==> config.mk <==
export PLATFORM = ihp-sg13g2
export DESIGN_NAME = pipe_hazard_ctrl
export DESIGN_NICKNAME = d
export VERILOG_FILES = /design/src/rtl/pipe_hazard_ctrl_pkg.sv /design/src/rtl/pipe_hazard_ctrl_sat_counter.sv /design/src/rtl/pipe_hazard_ctrl.sv
export SDC_FILE = /design/constraint.sdc
export NUM_CORES = 1
export LEC_CHECK = 0
export BUFFER_PORTS_ARGS = -buffer_cell sg13g2_buf_4
export CORE_MARGIN = 30
export CORE_UTILIZATION = 55
export DETAILED_ROUTE_END_ITERATION = 8
export PLACE_DENSITY = 0.83
export RECOVER_POWER = 100
export SYNTH_ARGS = -nofsm -noshare
export SYNTH_HDL_FRONTEND = slang
export SYNTH_HIERARCHICAL = 1
export SYNTH_SLANG_ARGS = --single-unit
==> constraint.sdc <==
create_clock -name clk -period 2.5 [get_ports clk]
set_clock_uncertainty 0.1 [all_clocks]
set_input_delay 0.25 -clock clk [delete_from_list [all_inputs] [get_ports clk]]
set_output_delay 0.25 -clock clk [all_outputs]
set_load 0.05 [all_outputs]
==> src/rtl/pipe_hazard_ctrl_pkg.sv <==
// Shared types and constants for the pipeline stall/flush sequencer.
package pipe_hazard_ctrl_pkg;

  typedef enum logic [1:0] {
    StRun      = 2'd0,
    StDmemWait = 2'd1,
    StDrain    = 2'd2,
    StHalted   = 2'd3
  } hz_state_e;

  localparam int unsigned DefaultMaxWait = 64;

  typedef struct packed {
    logic pc_en;
    logic en_fd;
    logic flush_fd;
    logic en_dx;
    logic flush_dx;
    logic en_xm;
    logic en_mw;
  } hz_ctrl_t;

endpackage

==> src/rtl/pipe_hazard_ctrl_sat_counter.sv <==
// Saturating up-counter with synchronous reset and clear (clear wins over enable).
module pipe_hazard_ctrl_sat_counter #(
  parameter int unsigned Width = 8
) (
  input  logic             clk,
  input  logic             rst,
  input  logic             en,
  input  logic             clr,
  output logic [Width-1:0] count
);

  logic [Width-1:0] count_q, count_d;

  always_comb begin
    count_d = count_q;
    if (clr) begin
      count_d = '0;
    end else if (en && (count_q != {Width{1'b1}})) begin
      count_d = count_q + Width'(1);
    end
  end

  always_ff @(posedge clk) begin
    if (rst) begin
      count_q <= '0;
    end else begin
      count_q <= count_d;
    end
  end

  assign count = count_q;

endmodule

==> src/rtl/pipe_hazard_ctrl.sv <==
// Stall/flush sequencer for the 5-stage pipeline: hazard arbitration, halt drain,
// stall-cycle accounting and stuck data-memory detection.
module pipe_hazard_ctrl
  import pipe_hazard_ctrl_pkg::*;
#(
  parameter int unsigned CNT_W    = 16,
  parameter int unsigned MAX_WAIT = DefaultMaxWait
) (
  input  logic             clk,
  input  logic             rst,
  input  logic             instMemStall,
  input  logic             dataMemStall,
  input  logic             loadUse,
  input  logic             redirect,
  input  logic             haltID,
  input  logic             haltWB,
  output logic             pcEn,
  output logic             en_FD,
  output logic             flush_FD,
  output logic             en_DX,
  output logic             flush_DX,
  output logic             en_XM,
  output logic             en_MW,
  output logic             halted,
  output logic             err,
  output logic [CNT_W-1:0] stallCycles
);

  localparam int unsigned WaitW = $clog2(MAX_WAIT + 1);

  hz_state_e        state_q, state_d;
  hz_ctrl_t         ctrl;
  logic             err_q, err_d;
  logic             in_drain, active;
  logic             dmem_stall_cyc, count_stall;
  logic [WaitW-1:0] wait_cnt;

  assign in_drain = (state_q == StDrain);
  assign active   = (state_q != StHalted);

  always_comb begin
    ctrl    = '{pc_en: 1'b1, en_fd: 1'b1, flush_fd: 1'b0, en_dx: 1'b1,
                flush_dx: 1'b0, en_xm: 1'b1, en_mw: 1'b1};
    state_d = state_q;
    if (!active) begin
      ctrl = '0;
    end else if (dataMemStall) begin
      // MEM/WB still advances; the datapath masks the write so it holds a bubble.
      ctrl    = '{pc_en: 1'b0, en_fd: 1'b0, flush_fd: 1'b0, en_dx: 1'b0,
                  flush_dx: 1'b0, en_xm: 1'b0, en_mw: 1'b1};
      state_d = in_drain ? StDrain : StDmemWait;
    end else begin
      if (redirect) begin
        ctrl.flush_fd = 1'b1;
        ctrl.flush_dx = 1'b1;
      end else if (loadUse) begin
        ctrl.pc_en    = 1'b0;
        ctrl.en_fd    = 1'b0;
        ctrl.flush_dx = 1'b1;
      end else if (haltID || in_drain || instMemStall) begin
        ctrl.pc_en    = 1'b0;
        ctrl.flush_fd = 1'b1;
      end
      if (in_drain) begin
        ctrl.pc_en = 1'b0;
      end
      if (in_drain || (haltID && !redirect && !loadUse)) begin
        state_d = StDrain;
      end else begin
        state_d = StRun;
      end
    end
    // A halt retiring in WB stops the core unless a data access is still pending.
    if (active && haltWB && !((state_q == StDmemWait) && dataMemStall)) begin
      state_d = StHalted;
    end
    if (rst) begin
      ctrl = '0;
    end
  end

  assign dmem_stall_cyc = active && dataMemStall;
  assign count_stall    = !ctrl.pc_en && ((state_q == StRun) || (state_q == StDmemWait));
  assign err_d          = err_q || (wait_cnt == WaitW'(MAX_WAIT));

  always_ff @(posedge clk) begin
    if (rst) begin
      state_q <= StRun;
      err_q   <= 1'b0;
    end else begin
      state_q <= state_d;
      err_q   <= err_d;
    end
  end

  pipe_hazard_ctrl_sat_counter #(
    .Width(CNT_W)
  ) u_stall_cnt (
    .clk  (clk),
    .rst  (rst),
    .en   (count_stall),
    .clr  (1'b0),
    .count(stallCycles)
  );

  pipe_hazard_ctrl_sat_counter #(
    .Width(WaitW)
  ) u_wait_cnt (
    .clk  (clk),
    .rst  (rst),
    .en   (dmem_stall_cyc),
    .clr  (!dmem_stall_cyc),
    .count(wait_cnt)
  );

  assign pcEn     = ctrl.pc_en;
  assign en_FD    = ctrl.en_fd;
  assign flush_FD = ctrl.flush_fd;
  assign en_DX    = ctrl.en_dx;
  assign flush_DX = ctrl.flush_dx;
  assign en_XM    = ctrl.en_xm;
  assign en_MW    = ctrl.en_mw;
  assign halted   = !rst && (state_q == StHalted);
  assign err      = err_q;

endmodule

==> impl_metrics.yaml, run 1 <==
run_status:
  status: "completed"
placed_design:
  pre_cts_ws_ns: 0.8085
  place_hpwl_um: 4331
  place_inst: 229
  gp_congestion: 0.4856
  place_area_um2: 3317
  io_buffers: 32
synth:
  ys_types: 30
  synth_common_cells: "dfrbpq_1, nor2_1, a21oi_1, o21ai_1, inv_1"
  synth_ff_type: "dfrbpq_1"
  ys_warn_count: 5
  synth_area_um2: 2702
  syn_avg_cell_area_um2: 15.53
  synthTopCellsByArea: "dfrbpq_1, a21oi_1, nor2_1"
  yosysTopAreaCellShare_pct: 47.15
  synthMostInstantiatedCell: "dfrbpq_1"
  ys_seq_area_share_pct: 47.15
  ys_ff_latch: 26
  synth_cells: 174
  yosys.area.top_type: "dfrbpq_1"
floorplanning:
  nWellTaps: 0
  ioPinCount: 33
  die-area_um2: 16920
  core_area_um2: 4736
  rows: 18
  dieHeight_um: 130.1
  initial_core_util_pct: 57.05
  die_w_um: 130.1
critical_path:
  cp.required_ns: 2.48
  crit_slowest_cell: "nor4_1"
  arrival_ns: 1.50
  crit_fanout: 5
  crit_family: "simple AND/OR/NAND/NOR gates"
  critPathBufInv: 1
  crit_type: "in -> reg"
  cp-start-kind: "input port"
  slowest_delay_ns: 0.35
  end_kind: "flop"
  crit_chain: "buf_4 -> nor2_2 -> a221oi_1 -> nand3_1 -> nor4_1 -> nand3b_1 -> nor2b_1"
sta:
  final-max-slew-violation-count: 0
  min_period_over_period_pct: 60.66
  fin_setup_tns_ns: 0
  fmax_mhz: 659.4
  worst_slack_ns: 0.9835
  timing.hold.ws_ns: 0.1497
  period_needed_ns: 1.516
  slew_headroom_pct: 80.86
  drv_fanout: 0
  hold_viol_final: 0
  rsz0062_at_grt: "false"
  worstMarginPinSlew_ns: 0.4800
  setup_viol: 0
clock_network:
  clock_path_buffers: 2
  root_buffer: "buf_4"
  cts_tree: "built"
  cts_num_sinks: 26
  holdBufCountCts: 0
  htree_levels: 2
  cts_resized: 0
  postCtsSetupBuffers: 0
  clk_pin_slew_ns: 0.04
  cts_buffers: 5
  clock_latency_ns: 0.20
power:
  leakage_nw: 111.6
  power_density_nw_per_um2: 248.3
  vdd_drop_max_mv: 1.499
worst_hold_path:
  holdCritPathClass: "in -> reg"
grt:
  antenna_found_initial: 0
  grt_start_max_net_pins: 8
  grt_usage_pct: 4.363
  grt-ovfl-total: 0
  grt_pass1_vias: 1353
  grt_pass1_wl_um: 8481
detailed_routing:
  first_pass_iters: 4
  viasPerCell: 5.873
  wl_per_cell_um: 22.55
  wl_um: 5321
  ant_nets: 0
  via_count: 1386
  drc: 0
  drt-initial-drc-count: 41
finish:
  final_nets: 244
  instances_no_fill: 236
  regArea_um2: 1274
  fill_cells: 231
  multi_input_area_um2: 1252
  stdcell_area_um2: 3182
  drive_above_1_share_pct: 7.203
  synthToLayoutAreaGrowth_pct: 17.80
  diodes: 0
flow_run:
  maxCapViolCount: 0
layer usage:
| layer | wire, µm | track usage (%) |
|---|---|---|
| Metal2 | 3202 | 12.43 |
| Metal3 | 2003 | 5.808 |
| Metal4 | 115 | 0 |
| Metal5 | 0 | 0 |
cells by family after synthesis:
group / count (synthesis) / synth area share (%)
AND/OR/NAND/NOR: 92 / 34.39
flip-flops: 26 / 47.15
buffers and inverters: 15 / 3.828
multiplexers: 1 / 0.6716
other: 4 / 1.075
AO/OA/AOI/OAI: 36 / 12.89
tightest hold or removal path, cell delays in order:
cell	delay, ns
buf_4	0.06
nand2b_1	0.03
a221oi_1	0.06
cells in the final DEF, fill, tap and decap left out, types with 3 or more instances in the layout:
| cell | instances |
|---|---|
| dfrbpq_1 | 26 |
| tiehi | 26 |
| buf_1 | 26 |
| nor2_1 | 22 |
| a21oi_1 | 19 |
| inv_1 | 14 |
| buf_4 | 13 |
| o21ai_1 | 13 |
| nand2_1 | 10 |
| nor3_1 | 10 |
| nand4_1 | 7 |
| nor2b_1 | 6 |
| nand3_1 | 6 |
| and3_1 | 6 |
| a221oi_1 | 4 |
| nor4_1 | 4 |
| and2_1 | 3 |
| nand3b_1 | 3 |
| or3_1 | 3 |
final timing paths:
check                     startpoint                            endpoint  slack, ns  cells after the start
min                           haltWB             state_q[1]$_SDFFE_PP0P_       0.15                      3
max                              rst  u_stall_cnt/count[14]$_SDFFE_PP0P_       0.98                      7
max reg2reg  state_q[1]$_SDFFE_PP0P_  u_stall_cnt/count[14]$_SDFFE_PP0P_       1.00                      5
min reg2reg           err$_SDFF_PP0_                      err$_SDFF_PP0_       0.21                      2
per-stage QoR:
step                total power [mW]  utilization (%)
floorplan                     0.6143                -
global placement              0.6383            70.04
detailed placement            0.6402            70.04
CTS                           0.8018            71.80
global route                  0.8190            67.20
finish                        0.7902            67.20
state kept, by name, summed over array words and instances (netlist names):
signal,count
u_stall_cnt/count,16
u_wait_cnt/count,7
state_q,2
err,1
power by group:
group          internal, mW  switching, mW
clock network        0.0763         0.0866
registers             0.566        0.00440
logic                0.0168         0.0396
total                 0.659          0.131
area by class of cell:
type,count,area share [%]
inverters,12,2.052
clock buffers,5,2.280
tie cells,28,6.385
multi-input cells,129,39.34
flip-flops and latches,26,40.02
repair buffers,34,9.578
clock inverters,2,0.3421
No activity file was read; power rests on OpenSTA's default activity.
==> inputs of run 2 (changes only) <==
--- a/config.mk
+++ b/config.mk
@@ -7,9 +7,9 @@
 export LEC_CHECK = 0
 export BUFFER_PORTS_ARGS = -buffer_cell sg13g2_buf_4
 export CORE_MARGIN = 30
-export CORE_UTILIZATION = 55
+export CORE_UTILIZATION = 50
 export DETAILED_ROUTE_END_ITERATION = 8
-export PLACE_DENSITY = 0.83
+export PLACE_DENSITY = 0.79
 export RECOVER_POWER = 100
 export SYNTH_ARGS = -nofsm -noshare
 export SYNTH_HDL_FRONTEND = slang
==> constraint.sdc (replaced) <==
create_clock -name clk -period 1.3 [get_ports clk]
set_clock_uncertainty 0.1 [all_clocks]
set_input_delay 0.13 -clock clk [delete_from_list [all_inputs] [get_ports clk]]
set_output_delay 0.13 -clock clk [all_outputs]
set_load 0.05 [all_outputs]
==> run 2 against run 1 <==
Against the previous run: setup slack got worse by 0.92 ns; core utilization decreased by 1.1 points; combinational power increased by 130%; clock power increased by 90%; flip-flop and latch count unchanged.
==> impl_metrics.yaml, run 2 (synthesis gave the netlist of run 1 again) <==
worst_hold_path:
  min_from: "haltWB"
  holdPathStages: 3
  holdCritPathClass: "in -> reg"
  worstHoldEndpoint: "state_q[1]$_SDFFE_PP0P_"
placed_design:
  place_hpwl_um: 4905
  io_buffers: 32
  place_inst: 251
  gp_congestion: 0.5116
critical_path:
  cp.required_ns: 1.07
  crit_chain: "buf_1 -> nand2_2 -> nand2_1 -> nor2_1 -> buf_4"
  rr_endpoint: "u_stall_cnt/count[4]$_SDFFE_PP0P_"
  crit_type: "reg -> out"
  r2r_cells: 7
  r2r_setup_slack_ns: 0.06
  end_kind: "output port"
  crit_fanout: 6
  slowest_delay_ns: 0.18
  arrival_ns: 1.01
  cp-start-kind: "flop"
  crit_slowest_cell: "dfrbpq_1"
  reg2reg_from: "state_q[1]$_SDFFE_PP0P_"
floorplanning:
  initial_core_util_pct: 51.56
  die_w_um: 133.5
  ioPinCount: 33
  die-area_um2: 17820
  core_area_um2: 5240
  rows: 19
  dieHeight_um: 133.5
  nWellTaps: 0
clock_network:
  clk_pin_slew_ns: 0.05
  root_buffer: "buf_4"
  cts_num_sinks: 26
  holdBufCountCts: 0
  clock_path_buffers: 2
  htree_levels: 2
  cts_tree: "built"
  cts_buffers: 5
  clock_latency_ns: 0.19
detailed_routing:
  wl_um: 5978
  top_layer_used: "Metal4"
  ant_nets: 0
  drt-initial-drc-count: 91
  metal3_length_um: 2101
  wl_per_cell_um: 22.99
  viasPerCell: 5.908
  metal2Wirelength_um: 3629
  first_pass_iters: 4
  via_count: 1536
  route.metal4.wl_um: 247
  drc: 0
sta:
  fmax_mhz: 805.9
  worstMarginPinSlew_ns: 0.2649
  min_period_over_period_pct: 95.45
  timing.hold.ws_ns: 0.02737
  hold_viol_final: 0
  slew_headroom_pct: 89.44
  period_needed_ns: 1.241
  drv_fanout: 0
  final-max-slew-violation-count: 0
  setup_viol: 0
grt:
  grt_pass1_wl_um: 9144
  antenna_found_initial: 0
  grt-ovfl-total: 0
  grt_usage_pct: 4.566
  grt_pass1_vias: 1406
  grt_start_max_net_pins: 8
finish:
  final_common_cell: "buf_1"
  instances_no_fill: 260
  multi_input_area_um2: 1292
  final_cell_mix: "buf_1, tiehi, nor2_1"
  regArea_um2: 1286
  fill_cells: 282
  largest_reg_flops: 16
  drive_above_1_share_pct: 15.77
  synthToLayoutAreaGrowth_pct: 28.14
  diodes: 0
  final_nets: 268
flow_run:
  maxCapViolCount: 0
power:
  leakage_nw: 123.7
  vdd_drop_max_mv: 5.447
  power_density_nw_per_um2: 443.4
run_status:
  status: "completed"
[run 2: metrics by stage]
step           cell area (µm²)  setup TNS, ns  utilization [%]  setup WS [ns]  power, mW
2_1_floorplan             2889      -0.008606                -      -0.008606      1.182
3_3_place_gp              3500        -0.3107            66.79       -0.05620      1.236
3_5_place_dp              3500        -0.5659            66.79       -0.08892      1.242
4_1_cts                   3583              0            68.39        0.05319      1.551
5_1_grt                   3462      -0.007313            66.07      -0.003728      1.583
6_report                  3462              0            66.07        0.05918      1.535
[run 2: layout make-up]
| type | count | share of cell area [%] |
|---|---|---|
| multi-input cells | 129 | 37.32 |
| tie cells | 28 | 5.870 |
| inverters | 12 | 1.887 |
| clock inverters | 2 | 0.3145 |
| repair buffers | 58 | 15.36 |
| flip-flops and latches | 26 | 37.16 |
| clock buffers | 5 | 2.096 |
[run 2: routing by layer]
layer   vias up  track usage (%)
Metal5        -                0
Metal1      782                -
Metal4        0                0
Metal2      696            13.28
Metal3       58            5.853
[run 2: power breakdown]
part,total [mW],internal [mW],switching (mW)
logic,0.128,0.0431,0.0853
registers,1.10,1.09,0.00677
clock network,0.310,0.147,0.163
[run 2: worst max path at each step]
stage                       startpoint                            endpoint  slack, ns  cells past startpoint
6_report       state_q[1]$_SDFFE_PP0P_                            flush_DX       0.06                      5
2_1_floorplan                      rst  u_stall_cnt/count[10]$_SDFFE_PP0P_     -0.009                      6
3_5_place_dp                       rst   u_stall_cnt/count[4]$_SDFFE_PP0P_      -0.09                      9
4_1_cts        state_q[1]$_SDFFE_PP0P_   u_stall_cnt/count[4]$_SDFFE_PP0P_       0.05                      7
5_1_grt        state_q[1]$_SDFFE_PP0P_   u_stall_cnt/count[5]$_SDFFE_PP0P_     -0.004                      7
3_3_place_gp                       rst   u_stall_cnt/count[9]$_SDFFE_PP0P_      -0.06                      9
[run 2: critical path: cells and delay by family (launching register included)]
family,cells,cell delay (ns)
buffers and inverters,2,0.29
AND/OR/NAND/NOR,3,0.35
flip-flops,1,0.18
[run 2: timing repair]
item / CTS / global route
setup buffers: 0 / 2
setup endpoints to repair: 0 / 9
resized for setup: 0 / 3
==> inputs of run 3 (changes only) <==
--- a/config.mk
+++ b/config.mk
@@ -9,8 +9,9 @@
 export CORE_MARGIN = 30
 export CORE_UTILIZATION = 50
 export DETAILED_ROUTE_END_ITERATION = 8
-export PLACE_DENSITY = 0.79
+export PLACE_DENSITY = 0.77
 export RECOVER_POWER = 100
+export SLEW_MARGIN = 40
 export SYNTH_ARGS = -nofsm -noshare
 export SYNTH_HDL_FRONTEND = slang
 export SYNTH_HIERARCHICAL = 1
==> run 3 against run 2 <==
Against the previous run: total power grew 0.17%; first-iteration DRC count shrank 6.6%; highest routed layer unchanged; clock-buffer cell count is the same; non-clock buffer count shrank 1; die area is the same; cell count shrank 0.38%; clock power grew 3%; hold slack lost 0.0060 ns; setup slack lost 0.0070 ns; register-to-register slack is essentially flat; critical endpoint is now u_stall_cnt/count[10]$_SDFFE_PP0P_.
==> impl_metrics.yaml, run 3 (synthesis gave the netlist of run 1 again) <==
clock_network:
  clock_path_buffers: 2
  clk_pin_slew_ns: 0.05
  clock_latency_ns: 0.20
  root_buffer: "buf_4"
  htree_levels: 2
  cts_num_sinks: 26
  cts_buffers: 5
  cts_tree: "built"
finish:
  drive_above_1_share_pct: 13.90
  final_nets: 267
  final_common_cell: "buf_1"
  final_cell_mix: "buf_1, tiehi, nor2_1, dfrbpq_1, a21oi_1"
  final_util_pct: 65.20
  synthToLayoutAreaGrowth_pct: 26.46
  diodes: 0
  stdcell_area_um2: 3417
  largest_reg_flops: 16
grt:
  antenna_found_initial: 0
  grt_usage_pct: 4.566
  grt_pass1_wl_um: 9000
  grt-ovfl-total: 0
  grt_start_max_net_pins: 9
  grt_pass1_vias: 1420
critical_path:
  crit_family: "simple AND/OR/NAND/NOR gates"
  reg2reg_from: "state_q[1]$_SDFFE_PP0P_"
  cp-start-kind: "flop"
  arrival_ns: 1.23
  crit_type: "reg -> reg"
  rr_endpoint: "u_stall_cnt/count[10]$_SDFFE_PP0P_"
  slowest_delay_ns: 0.18
  cp.required_ns: 1.28
  r2r_cells: 6
  r2r_setup_slack_ns: 0.05
  crit_fanout: 3
  critPathBufInv: 1
  crit_slowest_cell: "dfrbpq_1"
  crit_chain: "a221oi_1 -> nand3_1 -> buf_2 -> nor3_1 -> nor2b_2 -> mux2_1"
  end_kind: "flop"
detailed_routing:
  drc: 0
  wl_um: 5793
  drt-initial-drc-count: 85
  top_layer_used: "Metal4"
  wl_per_cell_um: 22.37
  first_pass_iters: 4
  metal3_length_um: 2031
  ant_nets: 0
  viasPerCell: 5.741
  via_count: 1487
  metal2Wirelength_um: 3560
  route.metal4.wl_um: 200
floorplanning:
  initial_core_util_pct: 51.56
  die-area_um2: 17820
  core_area_um2: 5240
  die_w_um: 133.5
  dieHeight_um: 133.5
  ioPinCount: 33
  rows: 19
  nWellTaps: 0
power:
  power_mw: 1.538
  p_int_mw: 1.276
  pwr-share-seq_pct: 71.3
  sw_frac_of_total_pct: 17.00
  p_comb_share_pct: 7.9
  switching_power_mw: 0.2615
  vdd_drop_max_mv: 6.943
  power_density_nw_per_um2: 450.1
  power_frac_clock_pct: 20.8
  leakage_nw: 128.1
flow_run:
  maxCapViolCount: 0
sta:
  hold_viol_final: 0
  worstMarginPinSlew_ns: 0.2532
  slew_headroom_pct: 89.90
  timing.hold.ws_ns: 0.02136
  setup_viol: 0
  final-max-slew-violation-count: 0
  fmax_mhz: 801.4
  min_period_over_period_pct: 95.99
  drv_fanout: 0
  period_needed_ns: 1.248
  worst_slack_ns: 0.05214
worst_hold_path:
  worstHoldEndpoint: "state_q[1]$_SDFFE_PP0P_"
  holdPathStages: 3
  holdCritPathClass: "in -> reg"
  min_from: "haltWB"
run_status:
  status: "completed"
placed_design:
  place_hpwl_um: 4745
  pre_cts_ws_ns: -0.08522
  gp_congestion: 0.5134
  io_buffers: 32
  place_area_um2: 3484
## run 3: changes by cell type in the layout (fill, tap and decap cells not counted)
cell      change
buf_2         +2
buf_4         -4
dfrbpq_2      -1
nor3_2        -1
nor2b_1       +1
nor3_1        +1
buf_1         +1
dfrbpq_1      +1
nor2b_2       -1
## run 3: worst min-delay path: cells and delay by family
family	cells	cell delay, ns
buffers and inverters	1	0.06
AO/OA/AOI/OAI	1	0.06
AND/OR/NAND/NOR	1	0.03
## run 3: area by class of cell
cell class | instances | area [µm²]
fill | 279 | 1823
sequential | 26 | 1285
multi-input combinational | 129 | 1281
timing repair buffer | 57 | 499.0
tie | 28 | 203.2
clock buffer | 5 | 72.58
inverter | 12 | 65.32
clock inverter | 2 | 10.89
## run 3: metal layers
layer	vias to the layer above	track usage [%]
Metal5	-	0
Metal4	0	0
Metal1	777	-
Metal3	47	5.773
Metal2	663	13.38
## run 3: stage by stage
step | setup TNS (ns) | cells
floorplan | -0.008606 | 198
global placement | -0.3788 | 249
detailed placement | -0.6485 | 249
CTS | 0 | 256
global route | -0.0002897 | 259
finish | 0 | 259
## run 3: worst max-delay path by stage
| stage | to | start | slack, ns | cells after the start |
|---|---|---|---|---|
| floorplan | u_stall_cnt/count[10]$_SDFFE_PP0P_ | rst | -0.009 | 6 |
| global placement | u_stall_cnt/count[14]$_SDFFE_PP0P_ | rst | -0.06 | 8 |
| detailed placement | u_stall_cnt/count[14]$_SDFFE_PP0P_ | rst | -0.09 | 8 |
| CTS | u_stall_cnt/count[14]$_SDFFE_PP0P_ | state_q[1]$_SDFFE_PP0P_ | 0.05 | 6 |
| global route | u_stall_cnt/count[10]$_SDFFE_PP0P_ | state_q[1]$_SDFFE_PP0P_ | -0.0003 | 6 |
| finish | u_stall_cnt/count[10]$_SDFFE_PP0P_ | state_q[1]$_SDFFE_PP0P_ | 0.05 | 6 |
## run 3: repair_timing
item / 4_1_cts / 5_1_grt
hold endpoints to repair: 0 / 0
gates resized for setup: 0 / 2
hold buffers: 0 / 0
setup buffers: 0 / 3
endpoints found under the setup margin: 0 / 6
## run 3: power groups by stage
| stage | logic [mW] | registers, mW | clock network [mW] |
|---|---|---|---|
| after detailed placement | 0.128 | 1.11 | 0 |
| after global routing | 0.132 | 1.09 | 0.359 |
| final | 0.121 | 1.10 | 0.320 |
| after CTS | 0.129 | 1.10 | 0.335 |
| after floorplan | 0.0660 | 1.12 | 0 |
| after global placement | 0.124 | 1.11 | 0 |
